File: src/rtl/fmrv32im_axil_timer.sv
// fmrv32im_axil_timer: AXI4-Lite machine timer, prescaled 64-bit mtime,
// 64-bit mtimecmp and a registered level interrupt.
module fmrv32im_axil_timer #(
  parameter logic [15:0] PRESCALE_INIT = 16'd0,
  parameter logic [63:0] CMP_INIT = 64'hFFFF_FFFF_FFFF_FFFF
) (
  input  logic        RST_N,
  input  logic        CLK,
  input  logic [15:0] S_AXI_AWADDR,
  input  logic [3:0]  S_AXI_AWCACHE,
  input  logic [2:0]  S_AXI_AWPROT,
  input  logic        S_AXI_AWVALID,
  output logic        S_AXI_AWREADY,
  input  logic [31:0] S_AXI_WDATA,
  input  logic [3:0]  S_AXI_WSTRB,
  input  logic        S_AXI_WVALID,
  output logic        S_AXI_WREADY,
  output logic        S_AXI_BVALID,
  input  logic        S_AXI_BREADY,
  output logic [1:0]  S_AXI_BRESP,
  input  logic [15:0] S_AXI_ARADDR,
  input  logic [3:0]  S_AXI_ARCACHE,
  input  logic [2:0]  S_AXI_ARPROT,
  input  logic        S_AXI_ARVALID,
  output logic        S_AXI_ARREADY,
  output logic [31:0] S_AXI_RDATA,
  output logic [1:0]  S_AXI_RRESP,
  output logic        S_AXI_RVALID,
  input  logic        S_AXI_RREADY,
  output logic        TIMER_IRQ
);

  localparam logic [2:0] A_MLO  = 3'd0;
  localparam logic [2:0] A_MHI  = 3'd1;
  localparam logic [2:0] A_CLO  = 3'd2;
  localparam logic [2:0] A_CHI  = 3'd3;
  localparam logic [2:0] A_CTRL = 3'd4;
  localparam logic [2:0] A_STAT = 3'd5;
  localparam logic [2:0] A_PRE  = 3'd6;

  logic [63:0] mtime, mtime_d;
  logic [63:0] mtimecmp, cmp_d;
  logic        en, en_d;
  logic        ie, ie_d;
  logic [15:0] prescale, pre_d;
  logic [15:0] pcnt, pcnt_d;
  logic [31:0] shadow;
  logic        aw_held, w_held;
  logic [2:0]  wr_addr;
  logic [31:0] wr_data;
  logic [3:0]  wr_strb;
  logic        bvalid;
  logic [1:0]  bresp, bresp_d;
  logic        rvalid;
  logic [31:0] rdata, rd_d;
  logic [1:0]  rresp, rr_d;
  logic        irq;
  logic        tick, commit, reached;
  logic        aw_hs, w_hs, ar_hs;
  logic [2:0]  ar_sel;

  logic unused;
  assign unused = ^{S_AXI_AWCACHE, S_AXI_AWPROT,
                    S_AXI_ARCACHE, S_AXI_ARPROT,
                    S_AXI_AWADDR[15:5], S_AXI_AWADDR[1:0],
                    S_AXI_ARADDR[15:5], S_AXI_ARADDR[1:0]};

  function automatic logic [31:0] merge(
    input logic [31:0] old,
    input logic [31:0] d,
    input logic [3:0]  s
  );
    logic [31:0] r;
    r = old;
    for (int i = 0; i < 4; i++)
      if (s[i]) r[8*i +: 8] = d[8*i +: 8];
    return r;
  endfunction

  assign S_AXI_AWREADY = RST_N & ~aw_held & ~bvalid;
  assign S_AXI_WREADY  = RST_N & ~w_held & ~bvalid;
  assign S_AXI_ARREADY = RST_N & ~rvalid;
  assign S_AXI_BVALID  = bvalid;
  assign S_AXI_BRESP   = bresp;
  assign S_AXI_RVALID  = rvalid;
  assign S_AXI_RDATA   = rdata;
  assign S_AXI_RRESP   = rresp;
  assign TIMER_IRQ     = irq;

  assign aw_hs   = S_AXI_AWVALID & S_AXI_AWREADY;
  assign w_hs    = S_AXI_WVALID & S_AXI_WREADY;
  assign ar_hs   = S_AXI_ARVALID & S_AXI_ARREADY;
  assign ar_sel  = S_AXI_ARADDR[4:2];
  assign commit  = aw_held & w_held;
  assign tick    = en & (pcnt == prescale);
  assign reached = mtime >= mtimecmp;

  // A committed mtime write replaces this cycle's increment.
  always_comb begin
    mtime_d = tick ? mtime + 64'd1 : mtime;
    cmp_d   = mtimecmp;
    en_d    = en;
    ie_d    = ie;
    pre_d   = prescale;
    pcnt_d  = pcnt;
    bresp_d = 2'b00;
    if (en) pcnt_d = tick ? 16'd0 : pcnt + 16'd1;
    if (commit) begin
      unique case (wr_addr)
        A_MLO: mtime_d = {mtime[63:32],
                          merge(mtime[31:0], wr_data, wr_strb)};
        A_MHI: mtime_d = {merge(mtime[63:32], wr_data, wr_strb),
                          mtime[31:0]};
        A_CLO: cmp_d[31:0] =
                 merge(mtimecmp[31:0], wr_data, wr_strb);
        A_CHI: cmp_d[63:32] =
                 merge(mtimecmp[63:32], wr_data, wr_strb);
        A_CTRL: begin
          if (wr_strb[0]) begin
            en_d = wr_data[0];
            ie_d = wr_data[1];
          end
        end
        A_PRE: begin
          if (wr_strb[0]) pre_d[7:0] = wr_data[7:0];
          if (wr_strb[1]) pre_d[15:8] = wr_data[15:8];
          pcnt_d = 16'd0;
        end
        default: bresp_d = 2'b10;
      endcase
    end
  end

  always_comb begin
    rd_d = 32'd0;
    rr_d = 2'b00;
    unique case (ar_sel)
      A_MLO:  rd_d = mtime[31:0];
      A_MHI:  rd_d = shadow;
      A_CLO:  rd_d = mtimecmp[31:0];
      A_CHI:  rd_d = mtimecmp[63:32];
      A_CTRL: rd_d = {30'd0, ie, en};
      A_STAT: rd_d = {31'd0, reached};
      A_PRE:  rd_d = {16'd0, prescale};
      default: rr_d = 2'b10;
    endcase
  end

  always_ff @(posedge CLK) begin
    if (!RST_N) begin
      mtime    <= 64'd0;
      mtimecmp <= CMP_INIT;
      en       <= 1'b0;
      ie       <= 1'b0;
      prescale <= PRESCALE_INIT;
      pcnt     <= 16'd0;
      shadow   <= 32'd0;
      aw_held  <= 1'b0;
      w_held   <= 1'b0;
      wr_addr  <= 3'd0;
      wr_data  <= 32'd0;
      wr_strb  <= 4'd0;
      bvalid   <= 1'b0;
      bresp    <= 2'b00;
      rvalid   <= 1'b0;
      rdata    <= 32'd0;
      rresp    <= 2'b00;
      irq      <= 1'b0;
    end else begin
      mtime    <= mtime_d;
      mtimecmp <= cmp_d;
      en       <= en_d;
      ie       <= ie_d;
      prescale <= pre_d;
      pcnt     <= pcnt_d;
      irq      <= ie & reached;
      if (aw_hs) begin
        aw_held <= 1'b1;
        wr_addr <= S_AXI_AWADDR[4:2];
      end
      if (w_hs) begin
        w_held  <= 1'b1;
        wr_data <= S_AXI_WDATA;
        wr_strb <= S_AXI_WSTRB;
      end
      if (commit) begin
        aw_held <= 1'b0;
        w_held  <= 1'b0;
        bvalid  <= 1'b1;
        bresp   <= bresp_d;
      end else if (bvalid & S_AXI_BREADY) begin
        bvalid <= 1'b0;
      end
      // LO read snapshots HI so a LO/HI pair is atomic.
      if (ar_hs) begin
        rvalid <= 1'b1;
        rdata  <= rd_d;
        rresp  <= rr_d;
        if (ar_sel == A_MLO) shadow <= mtime[63:32];
      end else if (rvalid & S_AXI_RREADY) begin
        rvalid <= 1'b0;
      end
    end
  end

endmodule

File: config.mk
export PLATFORM = ihp-sg13g2
export DESIGN_NAME = fmrv32im_axil_timer
export DESIGN_NICKNAME = d
export VERILOG_FILES = /design/src/rtl/fmrv32im_axil_timer.sv
export SDC_FILE = /design/constraint.sdc
export NUM_CORES = 1
export LEC_CHECK = 0
export BUFFER_PORTS_ARGS = -buffer_cell sg13g2_buf_4
export CORE_MARGIN = 24
export CORE_UTILIZATION = 42
export DETAILED_ROUTE_END_ITERATION = 12
export PLACE_DENSITY = 0.7
export SLEW_MARGIN = 0
export SYNTH_ARGS = -nofsm -noshare
export SYNTH_HDL_FRONTEND = slang
export SYNTH_SLANG_ARGS = --single-unit
File: constraint.sdc
create_clock -name CLK -period 2.4 [get_ports CLK]
set_clock_uncertainty 0.1 [all_clocks]
set_input_delay 0.48 -clock CLK [delete_from_list [all_inputs] [get_ports CLK]]
set_output_delay 0.48 -clock CLK [all_outputs]
set_load 0.01 [all_outputs]
Yosys cells after proc, flatten, opt, wreduce, memory -nomap -nowiden
Index checks and enable logic that the tools add are counted.
{ "classes": {"n_lt_le_gt_ge": 1, "n_mul": 0, "reduce_logical": 27, "n_eq_ne": 22, "shifts": 0, "bitwise": 18, "n_div": 0, "add_sub_neg": 2, "muxes": 18} }
{ "ops": {"columns": ["op", "count"], "rows": [
  ["$pmux 32 s7", 1],
  ["$mux 64", 2],
  ["$pmux 64 s2", 1],
  ["$add 64x1->64 const B", 1],
  ["$ge 64x64->1", 1],
  ["$mux 16", 4],
  ["$reduce_and 3->1", 11],
  ["$mux 8", 4],
  ["$ne 3x3->1 const B", 8],
  ["$reduce_and 2->1", 9],
  ["$add 16x1->16 const B", 1],
  ["$eq 16x16->1", 1],
  ["$eq 3x3->1 const B", 5],
  ["$and 1x1->1", 13],
  ["$eq 3x2->1 const B", 4],
  ["$reduce_or 7->1", 1],
  ["$eq 3x1->1 const B", 2],
  ["$logic_not 3->1", 2],
  ["$reduce_or 6->1", 1],
  ["$not 1->1", 5],
  ["$mux 1", 4],
  ["$mux 2", 2],
  ["$ne 2x2->1 const B", 2],
  ["$reduce_bool 2->1", 2],
  ["$reduce_or 2->1", 1]
]} }
{ "totals": {"wordCells": 121, "latchBits": 0, "out_inout_bits": 42, "romBits": 0, "reg_bits": 274, "in_bits": 89, "memories": 0, "mem_bits_rw": 0} }

Longest topological paths before layout
Gate-level depths: netlist of the first run.
{ "logic_depth": {"ltp_word": 6, "mapped_depth": 14, "depth_no_buf": 8} }

Worst setup path before layout of the first run
No wires, ideal clock.
{ "synth_timing": {"kind": "flip-flop to flip-flop", "from": "reg mtime[9]", "to": "reg mtime[55]", "period_less_slack_ns": 1.954, "t_required_ns": 2.174, "t_arrival_ns": 1.728, "stages_incl_launch_ff": 15, "n_path_buf": 6, "setup_ns": 0.126, "path_slack_ns": 0.446, "cell_sequence": "dfrbpq_1 -> buf_8 -> and4_1 -> buf_8 -> and4_1 -> buf_8 -> and4_1 -> buf_8 -> nand3_1 -> buf_4 -> or4_1 -> buf_2 -> nor4_1 -> o21ai_1 -> a21oi_1"} }
{ "synth_between": {"elab_chain_len": 4} }
{ "synth_lines": {"columns": ["element", "line", "text"], "rows": [
  ["start, declared", "41", "logic [63:0] mtime, mtime_d;"],
  ["start signal, assigned", "170", "mtime <= mtime_d;"],
  ["$add 64x1->64 (*)", "100", "mtime_d = tick ? mtime + 64'd1 : mtime;"],
  ["$mux 64 (*)", "100", null],
  ["$pmux 64 s2", "109", "unique case (wr_addr)"],
  ["$mux 64 (*)", "108", "if (commit) begin"]
]} }
Mark *: on every way between the ends. The rest lies on a longest branch, timed or not.
A chain may end at the register's enable or synchronous reset.

Worst setup path after layout of the first run
{ "layout_timing": {"from": "reg mtime[8]", "to": "reg mtime[55]"} }
Same word-level chain as after synthesis.

==> results of run 1 <==
-- area by class of cell --
class | count | area [um^2] | share of cell area
clock buffers | 49 | 2030 | 0.0578
inverters | 55 | 299 | 0.00854
multi-input cells | 1504 | 14700 | 0.420
flip-flops and latches | 272 | 13300 | 0.380
tie cells | 274 | 1990 | 0.0567
repair buffers | 277 | 2690 | 0.0767
-- sequential cells by signal, indices dropped and copies added (netlist names), 3 cells and up --
register,count
pcnt,16
S_AXI_RDATA,32
wr_data,32
mtime,64
mtimecmp,64
prescale,16
wr_strb,4
shadow,32
wr_addr,3
-- logic make-up after synthesis --
group,Yosys count,synth area share
compound gates,417,0.135
xor+xnor,66,0.0310
buf+inv,367,0.0911
flops,272,0.431
mux,41,0.0292
other cells,2,0.000470
simple gates,980,0.282
-- metal layers --
layer,vias to the layer above,routed length [um]
Metal5,-,118
Metal2,7112,34600
Metal3,584,33400
Metal1,7765,-
Metal4,11,4090
-- worst max-delay path, cell delays in order (launching register included) --
cell and delay, ns:
dfrbpq_1 0.27, and4_1 0.29, nand4_1 0.17, nor4_1 0.27
nand4_1 0.31, nor4_2 0.34, a21oi_1 0.14, o21ai_1 0.11
a21oi_1 0.08
-- stage by stage --
step / util / setup slack (ns) / hold slack (ns)
2_1_floorplan: - / 0.446 / 0.159
6_report: 0.482 / 0.181 / 0.190
5_1_grt: 0.482 / 0.0573 / 0.183
3_5_place_dp: 0.454 / 0.138 / 0.187
3_3_place_gp: 0.454 / 0.184 / 0.180
4_1_cts: 0.482 / 0.104 / 0.194
-- power by group --
part / internal [mW] / switching (mW)
sequential: 6.08 / 0.0736
clock: 2.69 / 1.41
combinational: 0.190 / 0.300
total: 8.96 / 1.78
-- how the worst max path moves through the flow --
stage,end,cells after the start,start
3_3_place_gp,mtime[59],10,mtime[8]
3_5_place_dp,mtime[56],8,mtime[8]
4_1_cts,mtime[50],9,mtime[8]
6_report,mtime[55],8,mtime[8]
5_1_grt,mtime[55],8,mtime[8]
2_1_floorplan,mtime[55],14,mtime[9]
-- cell usage in the layout (no fill, tap or decap), drive strengths merged --
cell / count
mux4: 8
tielo: 2
nor4: 30
xor2: 39
and2: 66
inv: 55
or4: 6
or2: 8
a21o: 22
dfrbpq: 272
nor2: 101
nand3: 144
xnor2: 27
nor3: 62
and3: 23
nand2b: 145
or3: 6
nand4: 41
a221oi: 34
mux2: 33
tiehi: 272
a22oi: 70
nor2b: 42
nand2: 276
buf: 326
nand3b: 8
and4: 22
o21ai: 106
a21oi: 185
-- repair_timing --
action,in CTS,in global routing
gates resized for setup,0,0
hold buffers,0,0
setup buffers,0,1
hold endpoints to repair,0,0
setup endpoints to repair,0,14
==> out/qor.yml, run 1 <==
total_power_mw: 10.7
synth_warnings: 1
crit_arrival_ns: 2.30
tns_ns: 0
drtIter0Drc: 1133
ys.flop_type: "dfrbpq_1"
syn_inst: 2145
synthTopCellsByArea: "dfrbpq_1 43%, nand2_1 6.5%, buf_1 5.9%"
min-delay-start: "S_AXI_RDATA[7]"
synth_top_area_frac: 0.431
grt_overflow: 0
ys_seq_elements: 272
n_tap_cell: 0
reg2reg_slack_ns: 0.18
place.gp.congestion: 0.515
hold_end: "S_AXI_RDATA[7]"
synth_most_common_cell: "nand2_1"
use_metal4: 0.00386
finalSetupViolations: 0
grt_start_max_net_pins: 9
placed_area_mm2: 0.0330
wirelength_um: 72300
area_delta_synth_final_pct: 13.5
dp_cells: 2381
r2r.worst_path.cells: 8
clock_path_buffers: 3
outcome: "completed"
drv_slew: 0
metal3_usage: 0.151
dieWidth_um: 319
drv_cap: 0
fin_crit_sh: 0.925
viasPerCell: 6.36
die_y_um: 319
tightestPinTransition_ns: 0.600
htree_num_levels: 3
hold_class: "flip-flop to flip-flop"
holdPathStages: 2
endpoint_kind: "flip-flop"
use_metal2: 0.214
grt_pass1_vias: 15300
crit_fanout: 8
worstPathRequired_ns: 2.48
drc: 0
clkSinkCount: 272
fin_area_mm2: 0.0351
synth_common_cells: "276 x nand2_1, 272 x dfrbpq_1, 251 x buf_1"
layout-drive-gt1-share: 0.0646
avgSynthCellArea_um2: 14.4
final_nets: 2516
dieArea_mm2: 0.102
synth_top_area_cell: "dfrbpq_1"
grt.total_usage: 0.0907
boundaryPins: 131
synth.distinct_cells: 35
drv_fanout: 0
p_leak_nw: 2520
slew_headroom: 0.761
synth_area_mm2: 0.0309
wire_per_inst_um: 29.7
fin_cells: 2431
hold_viol: 0
dp_hpwl_um: 56900
cts_tree: "done"
diodes: 0
busiest_layer: "Metal2"
antenna_found_initial: 0
worstSetupPathType: "flip-flop to flip-flop"
reg2reg_to: "mtime[55]"
yosysSeqAreaShare: 0.431
cts_buffers: 43
first_pass_iters: 5
placementRows: 71
r2r-start: "mtime[8]"
antenna_left: 0
portBuffers: 88
insertion_delay_ns: 0.32
vias: 15500
rsz0062_at_grt: "no"
cts.clk_slew.worst_paths_ns: 0.03
fmax_mhz: 451
coreArea_mm2: 0.0728
ir_worst_vdd_uv: 16400
critPathLaunchType: "flip-flop"
grt_pass1_wl_um: 109000
finalWorstPathRequiredPeriod_ns: 2.22
fill_cells: 4325
clockRootBuffer: "buf_8"
power_density_mw_per_mm2: 306
start_util: 0.425
Note: power is estimated with default switching activity, not from simulation.
==> run 2: changes to the inputs <==
- CORE_UTILIZATION: 42 -> 35
- CTS_BUF_LIST: unset -> sg13g2_buf_16
- PLACE_DENSITY: 0.7 -> 0.62
==> run 2 against run 1 <==
Net effect: via count up 0.41%; first-iteration DRC count grew 3.8%; combinational power is 2% higher; sequential power is essentially flat; critical path depth grew 1; setup slack got worse by 0.0044 ns; critical path type unchanged; die area grew 17%; non-clock buffer count up 21.
==> out/qor.yml, run 2 (synthesis gave the netlist of run 1 again) <==
grt.total_usage: 0.0825  # -0.00825
die_y_um: 345  # +8.1%
hold_viol: 0  # unchanged
outcome: "completed"
endpoint_kind: "flip-flop"
wirelength_um: 75900  # +5.0%
hold_class: "flip-flop to flip-flop"
grt_pass1_wl_um: 114000  # +4.2%
crit_arrival_ns: 2.25  # -0.05 ns
diodes: 0  # unchanged
final_nets: 2537  # +0.83%
cts_buffers: 43  # unchanged
cts_tree: "done"
vias: 15500  # +0.41%
dieArea_mm2: 0.119  # +17%
antenna_left: 0  # unchanged
boundaryPins: 131  # unchanged
start_util: 0.357  # -0.0672
drc: 0  # unchanged
critPathSlowestCell: "nand3_1"
fmax_mhz: 450  # -0.20%
finalSetupViolations: 0  # unchanged
critPathLaunchType: "flip-flop"
worst_path_most_repeated_cell: "and4_1"
crit_fanout: 8  # unchanged
p_leak_nw: 3350  # +33%
crit_buf_inv: 1  # +1
ir_worst_vdd_uv: 10300  # -37%
max_stage_delay_ns: 0.27  # -0.07 ns
grt_start_max_net_pins: 9  # unchanged
viasPerCell: 6.34  # -0.45%
layout_commonest_cell: "nand2_1"
portBuffers: 88  # unchanged
fin_crit_sh: 0.926  # +0.00182
total_power_mw: 11.1  # +3.5%
grt_overflow: 0  # unchanged
drv_fanout: 0  # unchanged
hold_buffers: 0  # unchanged
clockRootBuffer: "buf_16"
n_tap_cell: 0  # unchanged
worstPathRequired_ns: 2.43  # -0.05 ns
cts.clk_slew.worst_paths_ns: 0.03  # about the same
wire_per_inst_um: 30.9  # +4.1%
layout-drive-gt1-share: 0.0665  # +0.00189
crit_family: "simple AND/OR/NAND/NOR gates"
clock_path_buffers: 3  # unchanged
slew_headroom: 0.773  # +0.0127
finalWorstPathRequiredPeriod_ns: 2.22  # +0.00438 ns
place.gp.congestion: 0.502  # -2.6%
top_regs: "mtime x64, mtimecmp x64"
coreArea_mm2: 0.0865  # +19%
antenna_found_initial: 0  # unchanged
clkSinkCount: 272  # unchanged
placementRows: 77  # +8.5%
worstSetupPathType: "flip-flop to flip-flop"
dieWidth_um: 345  # +8.1%
dp_hpwl_um: 60200  # +5.9%
area_delta_synth_final_pct: 14.7
layout_common_cells: "276 x nand2_1, 272 x dfrbpq_1, 272 x tiehi, 193 x buf_1, 184 x a21oi_1"
drv_slew: 0  # unchanged
drtIter0Drc: 1176  # +3.8%
power_density_mw_per_mm2: 314  # +2.4%
grt_pass1_vias: 15600  # +1.9%
first_pass_iters: 5  # unchanged
tns_ns: 0  # unchanged
rsz0062_at_grt: "no"
insertion_delay_ns: 0.27  # -0.05 ns
htree_num_levels: 3  # unchanged
path_cells: "and4_1 > and4_1 > and4_1 > nand3_1 > nor3_1 > buf_1 > and4_1 > a221oi_1 > nor3_1"
tightestPinTransition_ns: 0.569  # -0.0318 ns
drv_cap: 0  # unchanged
-- run 2: cell count changes in the layout (fill, tap and decap cells not counted), sizes merged --
cell,change
buf,+21
-- run 2: power by group --
part / internal, mW / switching (mW)
logic: 0.192 / 0.307
clock network: 2.97 / 1.49
registers: 6.08 / 0.0733
total: 9.24 / 1.87
-- run 2: routing by layer --
metal	share of wire	wire [um]	GRT usage
Metal2	0.48	36400	0.193
Metal3	0.47	35500	0.139
Metal4	0.052	3980	0.00318
Metal5	0.00037	28	0
-- run 2: worst paths after layout --
kind | startpoint | slack, ns | cells past startpoint | end
max | mtime[8] | 0.18 | 9 | mtime[50]
max reg2reg | mtime[8] | 0.18 | 9 | mtime[50]
min | S_AXI_RDATA[7] | 0.19 | 2 | S_AXI_RDATA[7]
min reg2reg | S_AXI_RDATA[7] | 0.19 | 2 | S_AXI_RDATA[7]
-- run 2: final cells by class --
| cell class | instances | area, um^2 |
|---|---|---|
| repair buffers | 298 | 2870 |
| tie cells | 274 | 1990 |
| fillers | 5423 | 51000 |
| flip-flops and latches | 272 | 13300 |
| clock buffers | 49 | 2220 |
| multi-input cells | 1504 | 14700 |
| inverters | 55 | 299 |
-- run 2: tightest hold or removal path, stage by stage (launching register included) --
cell and delay, ns:
dfrbpq_1 0.17, nand3_1 0.04, o21ai_1 0.04
-- run 2: repair_timing --
action	in CTS	in global routing
setup buffers	0	3
endpoints found under the setup margin	0	2
gates resized for setup	0	0
-- run 2: stage by stage --
step / hold slack (ns) / cells / setup slack (ns) / utilization / area [um^2]
floorplan: 0.159 / 2417 / 0.446 / - / 32900
global placement: 0.182 / 2400 / 0.224 / 0.384 / 33200
detailed placement: 0.186 / 2400 / 0.192 / 0.384 / 33200
CTS: 0.193 / 2449 / 0.152 / 0.409 / 35400
global route: 0.208 / 2452 / 0.0521 / 0.410 / 35400
finish: 0.191 / 2452 / 0.177 / 0.410 / 35400
==> run 3: changes to the inputs <==
==> constraint.sdc (replaced) <==
create_clock -name CLK -period 2.4 [get_ports CLK]
set_clock_uncertainty 0.1 [all_clocks]
set_input_delay 0.24 -clock CLK [delete_from_list [all_inputs] [get_ports CLK]]
set_output_delay 0.24 -clock CLK [all_outputs]
set_load 0.01 [all_outputs]
==> run 3 against run 2 <==
Net effect: setup slack got worse by 0.019 ns; worst hold slack got worse by 0.15 ns; die area unchanged; via count increased by 0.50%; total power decreased by 0.40%; global-route usage decreased by 0.077 points; final area increased by 0.12%; critical endpoint unchanged; highest routed layer unchanged.
==> out/qor.yml, run 3 (synthesis gave the netlist of run 1 again) <==
path_cells: "and4_1 > and4_1 > and4_1 > nand3_1 > nor3_1 > buf_1 > and4_1 > a221oi_1 > nor3_1"
outcome: "completed"
r2r.worst_path.cells: 9  # unchanged
drv_slew: 0  # unchanged
dieWidth_um: 345  # unchanged
tns_ns: 0  # unchanged
reg2reg_to: "mtime[50]"
worst_path_most_repeated_cell: "and4_1"
grt_pass1_vias: 15700  # +0.67%
layout_commonest_cell: "nand2_1"
critPathLaunchType: "flip-flop"
clkSinkCount: 272  # unchanged
antenna_found_initial: 0  # unchanged
p_leak_nw: 3360  # +0.17%
antenna_left: 0  # unchanged
die_y_um: 345  # unchanged
cts_tree: "done"
grt.total_usage: 0.0817  # -0.000771
fin_util: 0.410  # +0.000503
crit_buf_inv: 1  # unchanged
critPathSlowestCell: "dfrbpq_1"
layout-drive-gt1-share: 0.0632  # -0.00329
dp_hpwl_um: 59600  # -1.1%
start_util: 0.357  # unchanged
hold_viol: 0  # unchanged
cts_buffers: 43  # unchanged
place.gp.congestion: 0.507  # +0.98%
final_nets: 2538  # +0.039%
power_density_mw_per_mm2: 312  # -0.52%
grt_pass1_wl_um: 113000  # -0.82%
r2r-start: "mtime[8]"
max_stage_delay_ns: 0.27  # about the same
coreArea_mm2: 0.0865  # unchanged
viasPerCell: 6.36  # +0.45%
portBuffers: 88  # unchanged
clock_path_buffers: 3  # unchanged
cts.clk_slew.worst_paths_ns: 0.03  # about the same
critPathLaunch: "mtime[8]"
drv_cap: 0  # unchanged
fin_crit_sh: 0.934  # +0.00792
crit_family: "simple AND/OR/NAND/NOR gates"
wire_per_inst_um: 30.6  # -1.1%
rsz0062_at_grt: "no"
placementRows: 77  # unchanged
n_tap_cell: 0  # unchanged
htree_num_levels: 3  # unchanged
fmax_mhz: 446  # -0.85%
insertion_delay_ns: 0.27  # about the same
drtIter0Drc: 1008  # -14%
top_regs: "mtime x64, mtimecmp x64"
diodes: 0  # unchanged
drc: 0  # unchanged
ir_worst_vdd_uv: 33600  # +230%
crit_arrival_ns: 2.26  # about the same
drv_fanout: 0  # unchanged
boundaryPins: 131  # unchanged
first_pass_iters: 5  # unchanged
hold_class: "primary input to flip-flop"
reg2reg_slack_ns: 0.16  # -0.02 ns
tightestPinTransition_ns: 0.660  # +0.0917 ns
layout_common_cells: "276 x nand2_1, 272 x dfrbpq_1, 272 x tiehi, 197 x buf_1, 184 x a21oi_1"
worstPathRequired_ns: 2.42  # about the same
ff_latch_area_mm2: 0.0133  # unchanged
endpoint_kind: "flip-flop"
worstSetupPathType: "flip-flop to flip-flop"
dieArea_mm2: 0.119  # unchanged
grt_start_max_net_pins: 9  # unchanged
slew_headroom: 0.737  # -0.0366
finalSetupViolations: 0  # unchanged
vias: 15600  # +0.50%
clockRootBuffer: "buf_16"
area_delta_synth_final_pct: 14.9
endpoint: "mtime[50]"
fill_cells: 5368  # -1.0%
finalWorstPathRequiredPeriod_ns: 2.24  # +0.0190 ns
crit_fanout: 8  # unchanged
multi_input_area_mm2: 0.0147  # unchanged
cp_num_cells: 9  # unchanged
cts-resized-gates: 0  # unchanged
grt_overflow: 0  # unchanged
wirelength_um: 75000  # -1.1%
## run 3: cell types whose count changed in the layout (fill, tap and decap cells not counted), sizes merged
cell	change
dlygate4sd3	+5
buf	-4
## run 3: timing repair
action,in CTS,in global routing
setup buffers,0,0
setup endpoints to repair,0,1
hold buffers,3,2
endpoints found under the hold margin,3,2
## run 3: worst min-delay path: cells and delay by family
family                 cells  cell delay, ns
buffers and inverters      1            0.06
AND/OR/NAND/NOR            1            0.03
AO/OA/AOI/OAI              1            0.05
## run 3: how the worst min path moves through the flow
stage                    start             end  slack, ns  cells after the start
3_3_place_gp    S_AXI_RDATA[5]  S_AXI_RDATA[5]       0.18                      2
3_5_place_dp    S_AXI_RDATA[5]  S_AXI_RDATA[5]       0.19                      2
6_report        S_AXI_WSTRB[1]      wr_strb[1]       0.05                      3
5_1_grt         S_AXI_WSTRB[0]      wr_strb[0]     0.0005                      3
4_1_cts        S_AXI_WDATA[28]     wr_data[28]      0.002                      3
2_1_floorplan               ie       TIMER_IRQ       0.16                      2
## run 3: power by group
| group | internal (mW) | switching [mW] |
|---|---|---|
| Clock | 2.97 | 1.44 |
| Sequential | 6.08 | 0.0725 |
| Combinational | 0.197 | 0.307 |
| Total | 9.25 | 1.82 |
## run 3: final cells by class
class / instances / share of cell area
inverter: 55 / 0.00844
sequential: 272 / 0.375
tie: 274 / 0.0560
timing repair buffer: 299 / 0.0820
clock buffer: 49 / 0.0626
multi-input combinational: 1504 / 0.415
## run 3: layer usage
metal | routed length (um) | global-route usage | vias up
Metal4 | 3630 | 0.00197 | 18
Metal2 | 36200 | 0.191 | 7218
Metal3 | 34900 | 0.138 | 563
Metal5 | 324 | 0.000807 | -
Metal1 | - | - | 7813
## run 3: stage by stage
stage / hold slack (ns) / std cells / cell area (um^2) / power [mW] / setup WS, ns
2_1_floorplan: 0.159 / 2417 / 32900 / 6.48 / 0.446
3_3_place_gp: 0.181 / 2397 / 33200 / 6.69 / 0.219
3_5_place_dp: 0.186 / 2399 / 33200 / 6.70 / 0.185
4_1_cts: 0.00190 / 2451 / 35500 / 11.1 / 0.183
5_1_grt: 0.000513 / 2453 / 35500 / 11.4 / 0.00369
6_report: 0.0451 / 2453 / 35500 / 11.1 / 0.158
